## src/rtl/if_stage_pkg.sv

```systemverilog
// Shared constants and types for the instruction-fetch stage and its PC register.
package if_stage_pkg;

  localparam int unsigned XLEN      = 32;
  localparam logic [XLEN-1:0] INSTR_NOP = 32'h0000_0000;
  localparam logic [XLEN-1:0] PC_RESET  = 32'h0000_0000;
  localparam logic [XLEN-1:0] PC_INC    = 32'd4;

  // What the fetch stage does at the next edge when not in reset.
  typedef enum logic [1:0] {
    ACT_ADVANCE  = 2'd0,
    ACT_STALL    = 2'd1,
    ACT_REDIRECT = 2'd2
  } fetch_act_e;

  function automatic logic [XLEN-1:0] word_align(input logic [XLEN-1:0] addr);
    return {addr[XLEN-1:2], 2'b00};
  endfunction

endpackage

```

## src/rtl/if_stage_pc_reg.sv

```systemverilog
// Program counter register: synchronous reset, hold enable and word-aligned target load.
module pc_reg
  import if_stage_pkg::*;
#(
  parameter logic [XLEN-1:0] RESET_PC = PC_RESET
) (
  input  logic            clk,
  input  logic            rst,
  input  logic            hold_i,
  input  logic            load_i,
  input  logic [XLEN-1:0] load_pc_i,
  output logic [XLEN-1:0] pc_o,
  output logic [XLEN-1:0] pc4_o
);

  logic [XLEN-1:0] pc_q, pc_d;

  assign pc4_o = pc_q + PC_INC;

  // NOTE: pc_d gets its hold value first so every path assigns it and no latch is inferred.
  always_comb begin
    pc_d = pc_q;
    if (load_i)       pc_d = word_align(load_pc_i);
    else if (!hold_i) pc_d = pc4_o;
  end

  // NOTE: state registers use non-blocking assignment so all flops update together at the edge.
  always_ff @(posedge clk) begin
    if (rst) pc_q <= RESET_PC;
    else     pc_q <= pc_d;
  end

  assign pc_o = pc_q;

endmodule

```

## src/rtl/if_stage.sv

```systemverilog
// Instruction-fetch stage: PC, fetch address and IF/ID register with redirect/stall/flush.
// Optional performance counters enabled by defining IF_STAGE_PERF_CNT_EN.
module if_stage
  import if_stage_pkg::*;
#(
  parameter logic [XLEN-1:0] RESET_PC  = PC_RESET,
  parameter logic [XLEN-1:0] NOP_INSTR = INSTR_NOP
) (
  input  logic            clk,
  input  logic            rst,
  output logic [XLEN-1:0] PC,
  input  logic [XLEN-1:0] instruction,
  input  logic            stall,
  input  logic            redirect,
  input  logic [XLEN-1:0] redirect_pc,
  output logic [XLEN-1:0] if_id_pc4,
  output logic [XLEN-1:0] if_id_instr,
`ifdef IF_STAGE_PERF_CNT_EN
  output logic [XLEN-1:0] fetch_cnt,
  output logic [XLEN-1:0] stall_cnt,
`endif
  output logic            if_id_valid
);

  fetch_act_e      act;
  logic [XLEN-1:0] pc4;
  logic [XLEN-1:0] if_id_pc4_q, if_id_instr_q;
  logic            if_id_valid_q;

  // Redirect beats stall: the instruction held in ID is on the wrong path.
  always_comb begin
    act = ACT_ADVANCE;
    if (redirect)   act = ACT_REDIRECT;
    else if (stall) act = ACT_STALL;
  end

  pc_reg #(.RESET_PC(RESET_PC)) u_pc_reg (
    .clk       (clk),
    .rst       (rst),
    .hold_i    (act == ACT_STALL),
    .load_i    (act == ACT_REDIRECT),
    .load_pc_i (redirect_pc),
    .pc_o      (PC),
    .pc4_o     (pc4)
  );

  always_ff @(posedge clk) begin
    if (rst) begin
      if_id_pc4_q   <= '0;
      if_id_instr_q <= NOP_INSTR;
      if_id_valid_q <= 1'b0;
    end else begin
      case (act)
        ACT_REDIRECT: begin
          if_id_pc4_q   <= '0;
          if_id_instr_q <= NOP_INSTR;
          if_id_valid_q <= 1'b0;
        end
        ACT_ADVANCE: begin
          if_id_pc4_q   <= pc4;
          if_id_instr_q <= instruction;
          if_id_valid_q <= 1'b1;
        end
        default: ;
      endcase
    end
  end

  assign if_id_pc4   = if_id_pc4_q;
  assign if_id_instr = if_id_instr_q;
  assign if_id_valid = if_id_valid_q;

`ifdef IF_STAGE_PERF_CNT_EN
  logic [XLEN-1:0] fetch_cnt_q, stall_cnt_q;

  always_ff @(posedge clk) begin
    if (rst) begin
      fetch_cnt_q <= '0;
      stall_cnt_q <= '0;
    end else begin
      if (act == ACT_ADVANCE) fetch_cnt_q <= fetch_cnt_q + 1'b1;
      if (act == ACT_STALL)   stall_cnt_q <= stall_cnt_q + 1'b1;
    end
  end

  assign fetch_cnt = fetch_cnt_q;
  assign stall_cnt = stall_cnt_q;
`endif

endmodule

```

## config.mk

```make
export PLATFORM = asap7
export DESIGN_NAME = if_stage
export DESIGN_NICKNAME = d
export VERILOG_FILES = /design/src/rtl/if_stage_pkg.sv /design/src/rtl/if_stage_pc_reg.sv /design/src/rtl/if_stage.sv
export SDC_FILE = /design/constraint.sdc
export NUM_CORES = 1
export LEC_CHECK = 0
export BUFFER_PORTS_ARGS = -buffer_cell BUFx2_ASAP7_75t_R
export CORE_UTILIZATION = 53
export CORNER = TC
export DETAILED_ROUTE_END_ITERATION = 16
export PLACE_DENSITY = 0.81
export SKIP_LAST_GASP = 1
export SYNTH_ARGS = -nofsm -noshare
export SYNTH_HDL_FRONTEND = slang
export SYNTH_HIERARCHICAL = 1
export SYNTH_MINIMUM_KEEP_SIZE = 0
export SYNTH_SLANG_ARGS = --single-unit
```

## constraint.sdc

```tcl
# times in ps, capacitances in fF
create_clock -name clk -period 620 [get_ports clk]
set_clock_uncertainty 15 [all_clocks]
set_input_delay 62 -clock clk [delete_from_list [all_inputs] [get_ports clk]]
set_output_delay 62 -clock clk [all_outputs]
set_load 1 [all_outputs]
```

## Yosys cells after proc, flatten, opt, wreduce, memory -nomap -nowiden

Cells that the tools add are included.

| word-level totals | value |
|---|---|
| register bits | 97 |
| bits in latches | 0 |
| memory bits (writable) | 0 |
| ROM bits | 0 |
| input bits | 68 |
| output and inout bits | 97 |
| logic and storage cells | 19 |
| memories kept | 0 |

| cells by class | value |
|---|---|
| add/subtract/negate cells | 1 |
| multipliers | 0 |
| div/mod/pow operators | 0 |
| order comparisons | 0 |
| eq/ne operators | 3 |
| shifts and indexed selects | 0 |
| muxes and demuxes | 7 |
| bitwise gates (word level) | 0 |
| reduce and logical (&&, ||, !) cells | 3 |

Operators by type and width:

| kind | count |
|---|---|
| one-hot mux 32 bit (2 select lines) | 2 |
| two-way mux 32 bit | 2 |
| adder 32 x 3 -> 32 bit (second input constant) | 1 |
| == test 2 x 1 -> 1 bit (second input constant) | 1 |
| == test 2 bit (second input constant) | 1 |
| logical NOT 2 bit | 1 |
| two-way mux 2 bit | 1 |
| inequality test 2 bit (second input constant) | 1 |
| one-hot mux 1 bit (2 select lines) | 1 |
| nonzero test 2 bit | 1 |
| OR reduction 2 bit | 1 |
| two-way mux 1 bit | 1 |

## Logic depth before layout (Yosys ltp)

Gate-level depths: netlist (run 1).

| depth | value |
|---|---|
| depth after elaboration | 5 |
| depth in mapped cells | 10 |
| depth with buffers taken out | 7 |

## By module

The synthesis (run 1) kept the hierarchy.

Modules (own cells, without submodules):

| module | times used | cells an instance | area an instance (um^2) | seq. area each (um^2) |
|---|---|---|---|---|
| if_stage | 1 | 346 | 41.903 | 18.954 |
| pc_reg | 1 | 310 | 35.561 | 8.748 |

## Worst setup path after synthesis (run 1)

No wires, ideal clock.

| timing | value |
|---|---|
| kind | reg-to-reg |
| start point | reg u_pc_reg.pc_q[2] (netlist: u_pc_reg/pc_o[2]) |
| end point | reg if_id_pc4_q[17] (netlist: if_id_pc4[17]) |
| setup time | 17.6 ps |
| arrival time | 347.5 ps |
| data required time | 587.4 ps |
| path slack | 239.9 ps |
| stages on the path, launching flop included | 10 |
| buffers on the path | 2 |
| period minus slack after synthesis | 380.1 ps |
| cells stage by stage | DFFHQNx1 > OR5x1 > BUFx3 > OR4x1 > BUFx2 > NOR3x1 > NAND2x1 > XNOR2x2 > AND2x2 > OA21x2 |

| between the ends | value |
|---|---|
| cells in the longest elaborated chain, start to end | 2 |

RTL lines:

| what | RTL line | text |
|---|---|---|
| start, declared | if_stage_pc_reg.sv:16 | `logic [XLEN-1:0] pc_q, pc_d;` |
| start signal, assigned | if_stage_pc_reg.sv:30 | `else pc_q <= pc_d;` |
| adder 32 x 3 -> 32 bit | if_stage_pc_reg.sv:18 | `assign pc4_o = pc_q + PC_INC;` |
| via pc4[17] | if_stage.sv:26 | `logic [XLEN-1:0] pc4;` |
| one-hot mux 32 bit (2 select lines) | if_stage.sv:53 | `case (act)` |
| end signal, assigned | if_stage.sv:60 | `if_id_pc4_q <= pc4;` |
| end, declared | if_stage.sv:27 | `logic [XLEN-1:0] if_id_pc4_q, if_id_instr_q;` |

The timed path passes the listed nets, and every way through them passes these cells.
A chain may end at the register's enable or synchronous reset.

## Worst setup path in the final report (run 1)

| timing | value |
|---|---|
| start point | reg u_pc_reg.pc_q[2] (netlist: u_pc_reg/pc_o[2]) |
| end point | reg if_id_pc4_q[31] (netlist: if_id_pc4[31]) |

The elaborated chain is that of the path after synthesis.

==> out/results.ini, run 1 <==
[pwr]
p_comb_share_pct = 16.3
seqPwrFrac_pct = 48.1
peakVddDrop_mv = 1.65
p_sw_w = 0.0000992
intPower_w = 0.000307
clkPwrFrac_pct = 35.5
p_leak_nw = 88.7
power.density_nw_per_um2 = 4490
sw_frac_of_total_pct = 24.4

[synth]
synth-compound-area-share_pct = 19.4
netlist_instances = 656
postSynth.asyncResetShare_pct = 0
synth-xor-area-share_pct = 4.97
synth_seq_area_share_pct = 35.8
synth.ff_latch_count = 95
synth_comb_area_leader = simple AND/OR/NAND/NOR gates
yosys_warnings = 33
syn_avg_cell_area_um2 = 0.118
synth_top_area_cell = DFFHQNx1
synth_cell_types = 30
synthAdderAreaFrac_pct = 0
yosys-top-cells-count = AND2x2 (143), INVx1 (106), DFFHQNx1 (95)
syn_area_um2 = 77.5
ys.flop_type = DFFHQNx1
synth_area_leaders = DFFHQNx1 (36%), AND2x2 (16%), OA21x2 (11%)
synthMostInstantiatedCell = AND2x2
yosys.area.top_type_share_pct = 35.8
synth_simple_gate_area_share_pct = 28.1

[setup_path]
cp.arrival_ps = 475
startpoint = u_pc_reg/pc_o[2]
crit_fanout = 10
cp-start-kind = flip-flop
r2r_start = u_pc_reg/pc_o[2]
critPathCapture = if_id_pc4[31]
cp_data_required_time_ps = 669
critPathKind = flip-flop to flip-flop
r2r_setup_slack_ps = 194
cp-end-kind = flip-flop
r2r-end = if_id_pc4[31]
r2r_cells = 7

[route]
avgViaCountPerCell = 6.48
num_vias = 5696
drt-initial-drc-count = 176
firstDrtPassIters = 4
wl_mm = 1.61
m3_length_um = 750
wl_per_cell_um = 1.83
wl_m4_um = 164
wl_m2_um = 594
drc = 0
ant_nets = 0

[placed_design]
placed_cells = 861
hpwl_mm = 1.18
io_buffers = 160
routabilityCongestion = 0.562

[sta]
period_needed_ps = 426
setup_viol = 0
slew_headroom_pct = 34.2
rsz0062_at_grt = no
setup_tns_ps = 0
drv_slew = 0
min_period_over_period_pct = 68.8
hold_violations = 0
tightestPinTransition_ps = 211
clock.fmax_mhz = 2350

[grt]
grt_max_degree = 66
grt_first_pass_wirelength_mm = 2.52
overflow = 0
grt.total_usage_pct = 9.83
grt_pass1_vias = 5453

[hold_path]
hold_class = primary input to flip-flop
hold_start = redirect_pc[26]

[final_layout]
nets = 854
fillers = 805
area_growth_syn_to_layout_pct = 16.9
antennaDiodeCount = 0
drive_above_1_share_pct = 57.3
final_cells = 879

[die]
die_area_um2 = 199
die_width_um = 14.1
start_util_pct = 54.1
fp-row-count = 44
fp.coreArea_um2 = 143
dieHeight_um = 14.1
ios = 165

[clock_network]
cts_setup_buffers = 0
cts_buffer_depth = 2
clk_pin_slew_ps = 29
h-tree-depth = 3
clockRootBuffer = BUFx4
cts_tree = built
cts_num_sinks = 95
cts_resized = 0
cts_hold_buf = 2
cts_buffers = 9
insertion_delay_ps = 66

[job]
cap_violations = 0

[run_status]
status = finished clean

==> layout make-up <==
class | instances | area (um^2) | area share [%]
Multi-Input combinational cell | 403 | 40.6 | 44.8
Sequential cell | 95 | 27.7 | 30.6
Timing Repair Buffer | 166 | 12.2 | 13.5
Inverter | 107 | 4.69 | 5.18
Tap cell | 88 | 2.57 | 2.83
Clock buffer | 15 | 2.52 | 2.79
Tie cell | 4 | 0.175 | 0.193
Clock inverter | 1 | 0.0729 | 0.0805
==> routing by layer <==
layer  part of all wire, %  vias up  GRT usage (%)
M4                      10      106           2.99
M5                     6.1        0           4.39
M2                      37     2855           21.4
M3                      47      390           19.2
M6                       0        0              0
M7                       0        -              0
M1                       -     2345              -
==> cells in the final DEF (no fill, tap or decap) <==
master    netlist  layout
BUFx10          0       3
OA21x2         85      85
AND2x2        143     143
AO221x1         4       4
AOI21x1         4       4
BUFx4f          1       1
NOR2x1         15      15
OR2x2           9       9
AOI211x1        2       2
OAI21x1         4       4
XNOR2x2        23      23
BUFx6f          7       1
AND3x1         10      10
INVx1         106     106
BUFx4           0       9
NAND2x1         8       8
OR4x1          18      18
AO21x1         19      19
XOR2x2          1       1
OA211x2         9       9
TIELOx1         1       4
OR3x1          24      24
OR5x1           5       5
INVx3           0       1
INVx2           1       1
AOI221x1        3       3
AOI22x1         3       3
AND4x1          4       4
BUFx3          15       3
BUFx24          0       2
AO32x1          6       6
BUFx2          27     162
NOR3x1          4       4
DFFHQNx1       95      95
==> metrics by stage <==
stage                     util, %  worst slack, ps  area [um^2]  total power (W)  hold WS (ps)
after floorplan                 -              240         77.6         0.000253          54.0
after global placement       61.4              167         87.8         0.000268          53.4
after detailed placement     61.4              169         87.8         0.000269          54.9
after CTS                    63.3              199         90.6         0.000408          1.54
after global routing         63.3              186         90.6         0.000417         0.820
final                        63.3              194         90.6         0.000406          3.57
==> logic make-up after synthesis <==
group | count (synthesis)
XOR/XNOR | 24
AND/OR/NAND/NOR | 240
flip-flops | 95
buffers and inverters | 157
AO/OA/AOI/OAI | 139
other | 1
==> power by group through the flow <==
stage | Combinational (W) | Clock [W] | Sequential (W)
2_1_floorplan | 0.0000522 | 0 | 0.000201
3_3_place_gp | 0.0000653 | 0 | 0.000203
3_5_place_dp | 0.0000661 | 0 | 0.000203
4_1_cts | 0.0000666 | 0.000146 | 0.000196
5_1_grt | 0.0000696 | 0.000151 | 0.000196
6_report | 0.0000663 | 0.000144 | 0.000196
==> worst min-delay path by stage <==
stage,slack [ps],cells past startpoint,endpoint
2_1_floorplan,54,2,u_pc_reg/pc_o[20]
3_3_place_gp,53,2,if_id_valid
3_5_place_dp,55,2,if_id_valid
4_1_cts,2,3,u_pc_reg/pc_o[26]
5_1_grt,0.8,3,u_pc_reg/pc_o[26]
6_report,4,3,u_pc_reg/pc_o[26]
==> worst max-delay path: stages, from the launching register on <==
cell and delay [ps]:
DFFHQNx1 82, OR5x1 77, OR4x1 77, OR4x1 72
NOR2x1 19, XNOR2x2 37, AND2x2 19, OA21x2 24
==> state kept, by name (all words and copies together) (netlist names) <==
register and flops:
if_id_pc4 32, if_id_valid 1, if_id_instr 32, u_pc_reg/pc_o 30
Power figures use the tool's default switching activity.
==> run 2, diff against run 1 <==
==> constraint.sdc (replaced) <==
# times in ps, capacitances in fF
create_clock -name clk -period 410 [get_ports clk]
set_clock_uncertainty 15 [all_clocks]
set_input_delay 41 -clock clk [delete_from_list [all_inputs] [get_ports clk]]
set_output_delay 41 -clock clk [all_outputs]
set_load 1 [all_outputs]
==> run 2 against run 1 <==
Effect of this change: combinational power is 75% higher; maximum frequency is 15% higher; via count is 7.9% higher; non-clock buffer count is 81 higher; worst setup slack worse by 160 ps; worst hold slack better by 0.65 ps; sequential power is 49% higher; global-route usage is 0.80 points higher; critical path type unchanged; largest power group unchanged.
==> out/results.ini, run 2 (synthesized netlist as in run 1, its figures left out) <==
[placed_design]
placed_cells = 877  ; +1.9%
hpwl_mm = 1.22  ; +3.6%
routabilityCongestion = 0.563  ; +0.20%
io_buffers = 160  ; unchanged
place_ws_ps = 44.9  ; -124 ps

[route]
ant_nets = 0  ; unchanged
num_vias = 6147  ; +7.9%
wl_mm = 1.71  ; +6.2%
avgViaCountPerCell = 6.40  ; -1.2%
wl_per_cell_um = 1.78  ; -2.7%
drt-initial-drc-count = 212  ; +20%
firstDrtPassIters = 3  ; -1
drc = 0  ; unchanged

[hold_path]
hold_class = primary input to flip-flop

[sta]
setup_tns_ps = 0  ; unchanged
slew_headroom_pct = 54.8  ; +21 points
setup_viol = 0  ; unchanged
fin_ws_ps = 38.1  ; -156 ps
drv_slew = 0  ; unchanged
tightestPinTransition_ps = 144  ; -66.1 ps
min_period_over_period_pct = 90.7  ; +22 points
rsz0062_at_grt = no
hold_violations = 0  ; unchanged
whs_ps = 4.21  ; +0.647 ps
clock.fmax_mhz = 2690  ; +15%
period_needed_ps = 372  ; -54.4 ps

[clock_network]
clk_pin_slew_ps = 31  ; +2 ps
cts_buffers = 9  ; unchanged
cts_num_sinks = 95  ; unchanged
h-tree-depth = 3  ; unchanged
clockRootBuffer = BUFx4
cts_buffer_depth = 2  ; unchanged
cts_tree = built
insertion_delay_ps = 68  ; +2 ps
cts_setup_buffers = 0  ; unchanged

[final_layout]
area_growth_syn_to_layout_pct = 24.8
antennaDiodeCount = 0  ; unchanged
layout_common_cells = BUFx2 (227), AND2x2 (143), INVx1 (106), DFFHQNx1 (95), OA21x2 (85)
final_cells = 960  ; +9.2%
nets = 935  ; +9.5%
final_common_cell = BUFx2
drive_above_1_share_pct = 61.2  ; +4.0 points
postLayoutCoreUtil_pct = 67.6  ; +4.3 points

[die]
die_width_um = 14.1  ; unchanged
die_area_um2 = 199  ; unchanged
ios = 165  ; unchanged
fp.coreArea_um2 = 143  ; unchanged
dieHeight_um = 14.1  ; unchanged
fp-row-count = 44  ; unchanged
start_util_pct = 54.1  ; unchanged

[run_status]
status = finished clean

[pwr]
p_leak_nw = 94.9  ; +7.0%
peakVddDrop_mv = 2.14  ; +30%
power.density_nw_per_um2 = 6170  ; +38%

[grt]
grt.total_usage_pct = 10.6  ; +0.80 points
overflow = 0  ; unchanged
grt_max_degree = 66  ; unchanged
grt_pass1_vias = 5912  ; +8.4%
grt_first_pass_wirelength_mm = 2.72  ; +7.9%

[setup_path]
critPathKind = flip-flop to flip-flop
crit_fanout = 12  ; +2
cp.arrival_ps = 413  ; -63 ps
cp_data_required_time_ps = 451  ; -218 ps
cp-start-kind = flip-flop
cp-end-kind = flip-flop

[job]
cap_violations = 0  ; unchanged

-- run 2: changes by cell type in the layout (fill, tap and decap cells not counted), sizes merged --
cell	change
BUF	+77
CKINVDC	+2
INV	+2
-- run 2: through the flow --
step / cell area [um^2] / power, W
floorplan: 77.6 / 0.000383
global placement: 89.3 / 0.000409
detailed placement: 89.3 / 0.000410
CTS: 96.4 / 0.000598
global route: 96.7 / 0.000612
finish: 96.7 / 0.000597
-- run 2: report_power, final --
group          internal [W]  switching [W]  leakage (nW)  total, W
clock network     0.0000824       0.000105          2.75  0.000187
registers          0.000285     0.00000888          21.2  0.000293
logic             0.0000657      0.0000502          71.0  0.000116
-- run 2: timing repair --
item | in CTS | in global routing
hold buffers | 64 | 3
endpoints found under the hold margin | 54 | 3
resized for setup | 0 | 0
-- run 2: worst paths after layout --
kind | start | to | slack, ps | depth (start not counted)
max | u_pc_reg/pc_o[4] | u_pc_reg/pc_o[22] | 38 | 7
min | redirect_pc[2] | u_pc_reg/pc_o[2] | 4 | 3
max reg2reg | u_pc_reg/pc_o[4] | u_pc_reg/pc_o[22] | 38 | 7
min reg2reg | if_id_valid | if_id_valid | 52 | 2
-- run 2: metal layers --
metal	vias to the layer above	wire length [um]	global-route usage, %	share of wire [%]
M7	-	0	0	0
M6	0	0	0	0
M5	0	99	4.58	5.8
M4	107	159	2.53	9.3
M3	379	826	21.7	48
M2	3154	624	22.8	37
M1	2507	-	-	-
-- run 2: cell type report --
class / count / area [um^2]
sequential: 95 / 27.7
timing repair buffer: 247 / 18.4
fill: 739 / 46.4
tie: 4 / 0.175
clock buffer: 11 / 1.56
inverter: 107 / 4.69
tap: 88 / 2.57
clock inverter: 5 / 0.948
multi-input combinational: 403 / 40.6
-- run 2: worst max-delay path, stage by stage, from the launching register on --
cell,delay (ps)
DFFHQNx1,70
OR5x1,59
OR4x1,76
BUFx3,39
OA21x2,24
OR4x1,40
AOI21x1,13
BUFx2,21
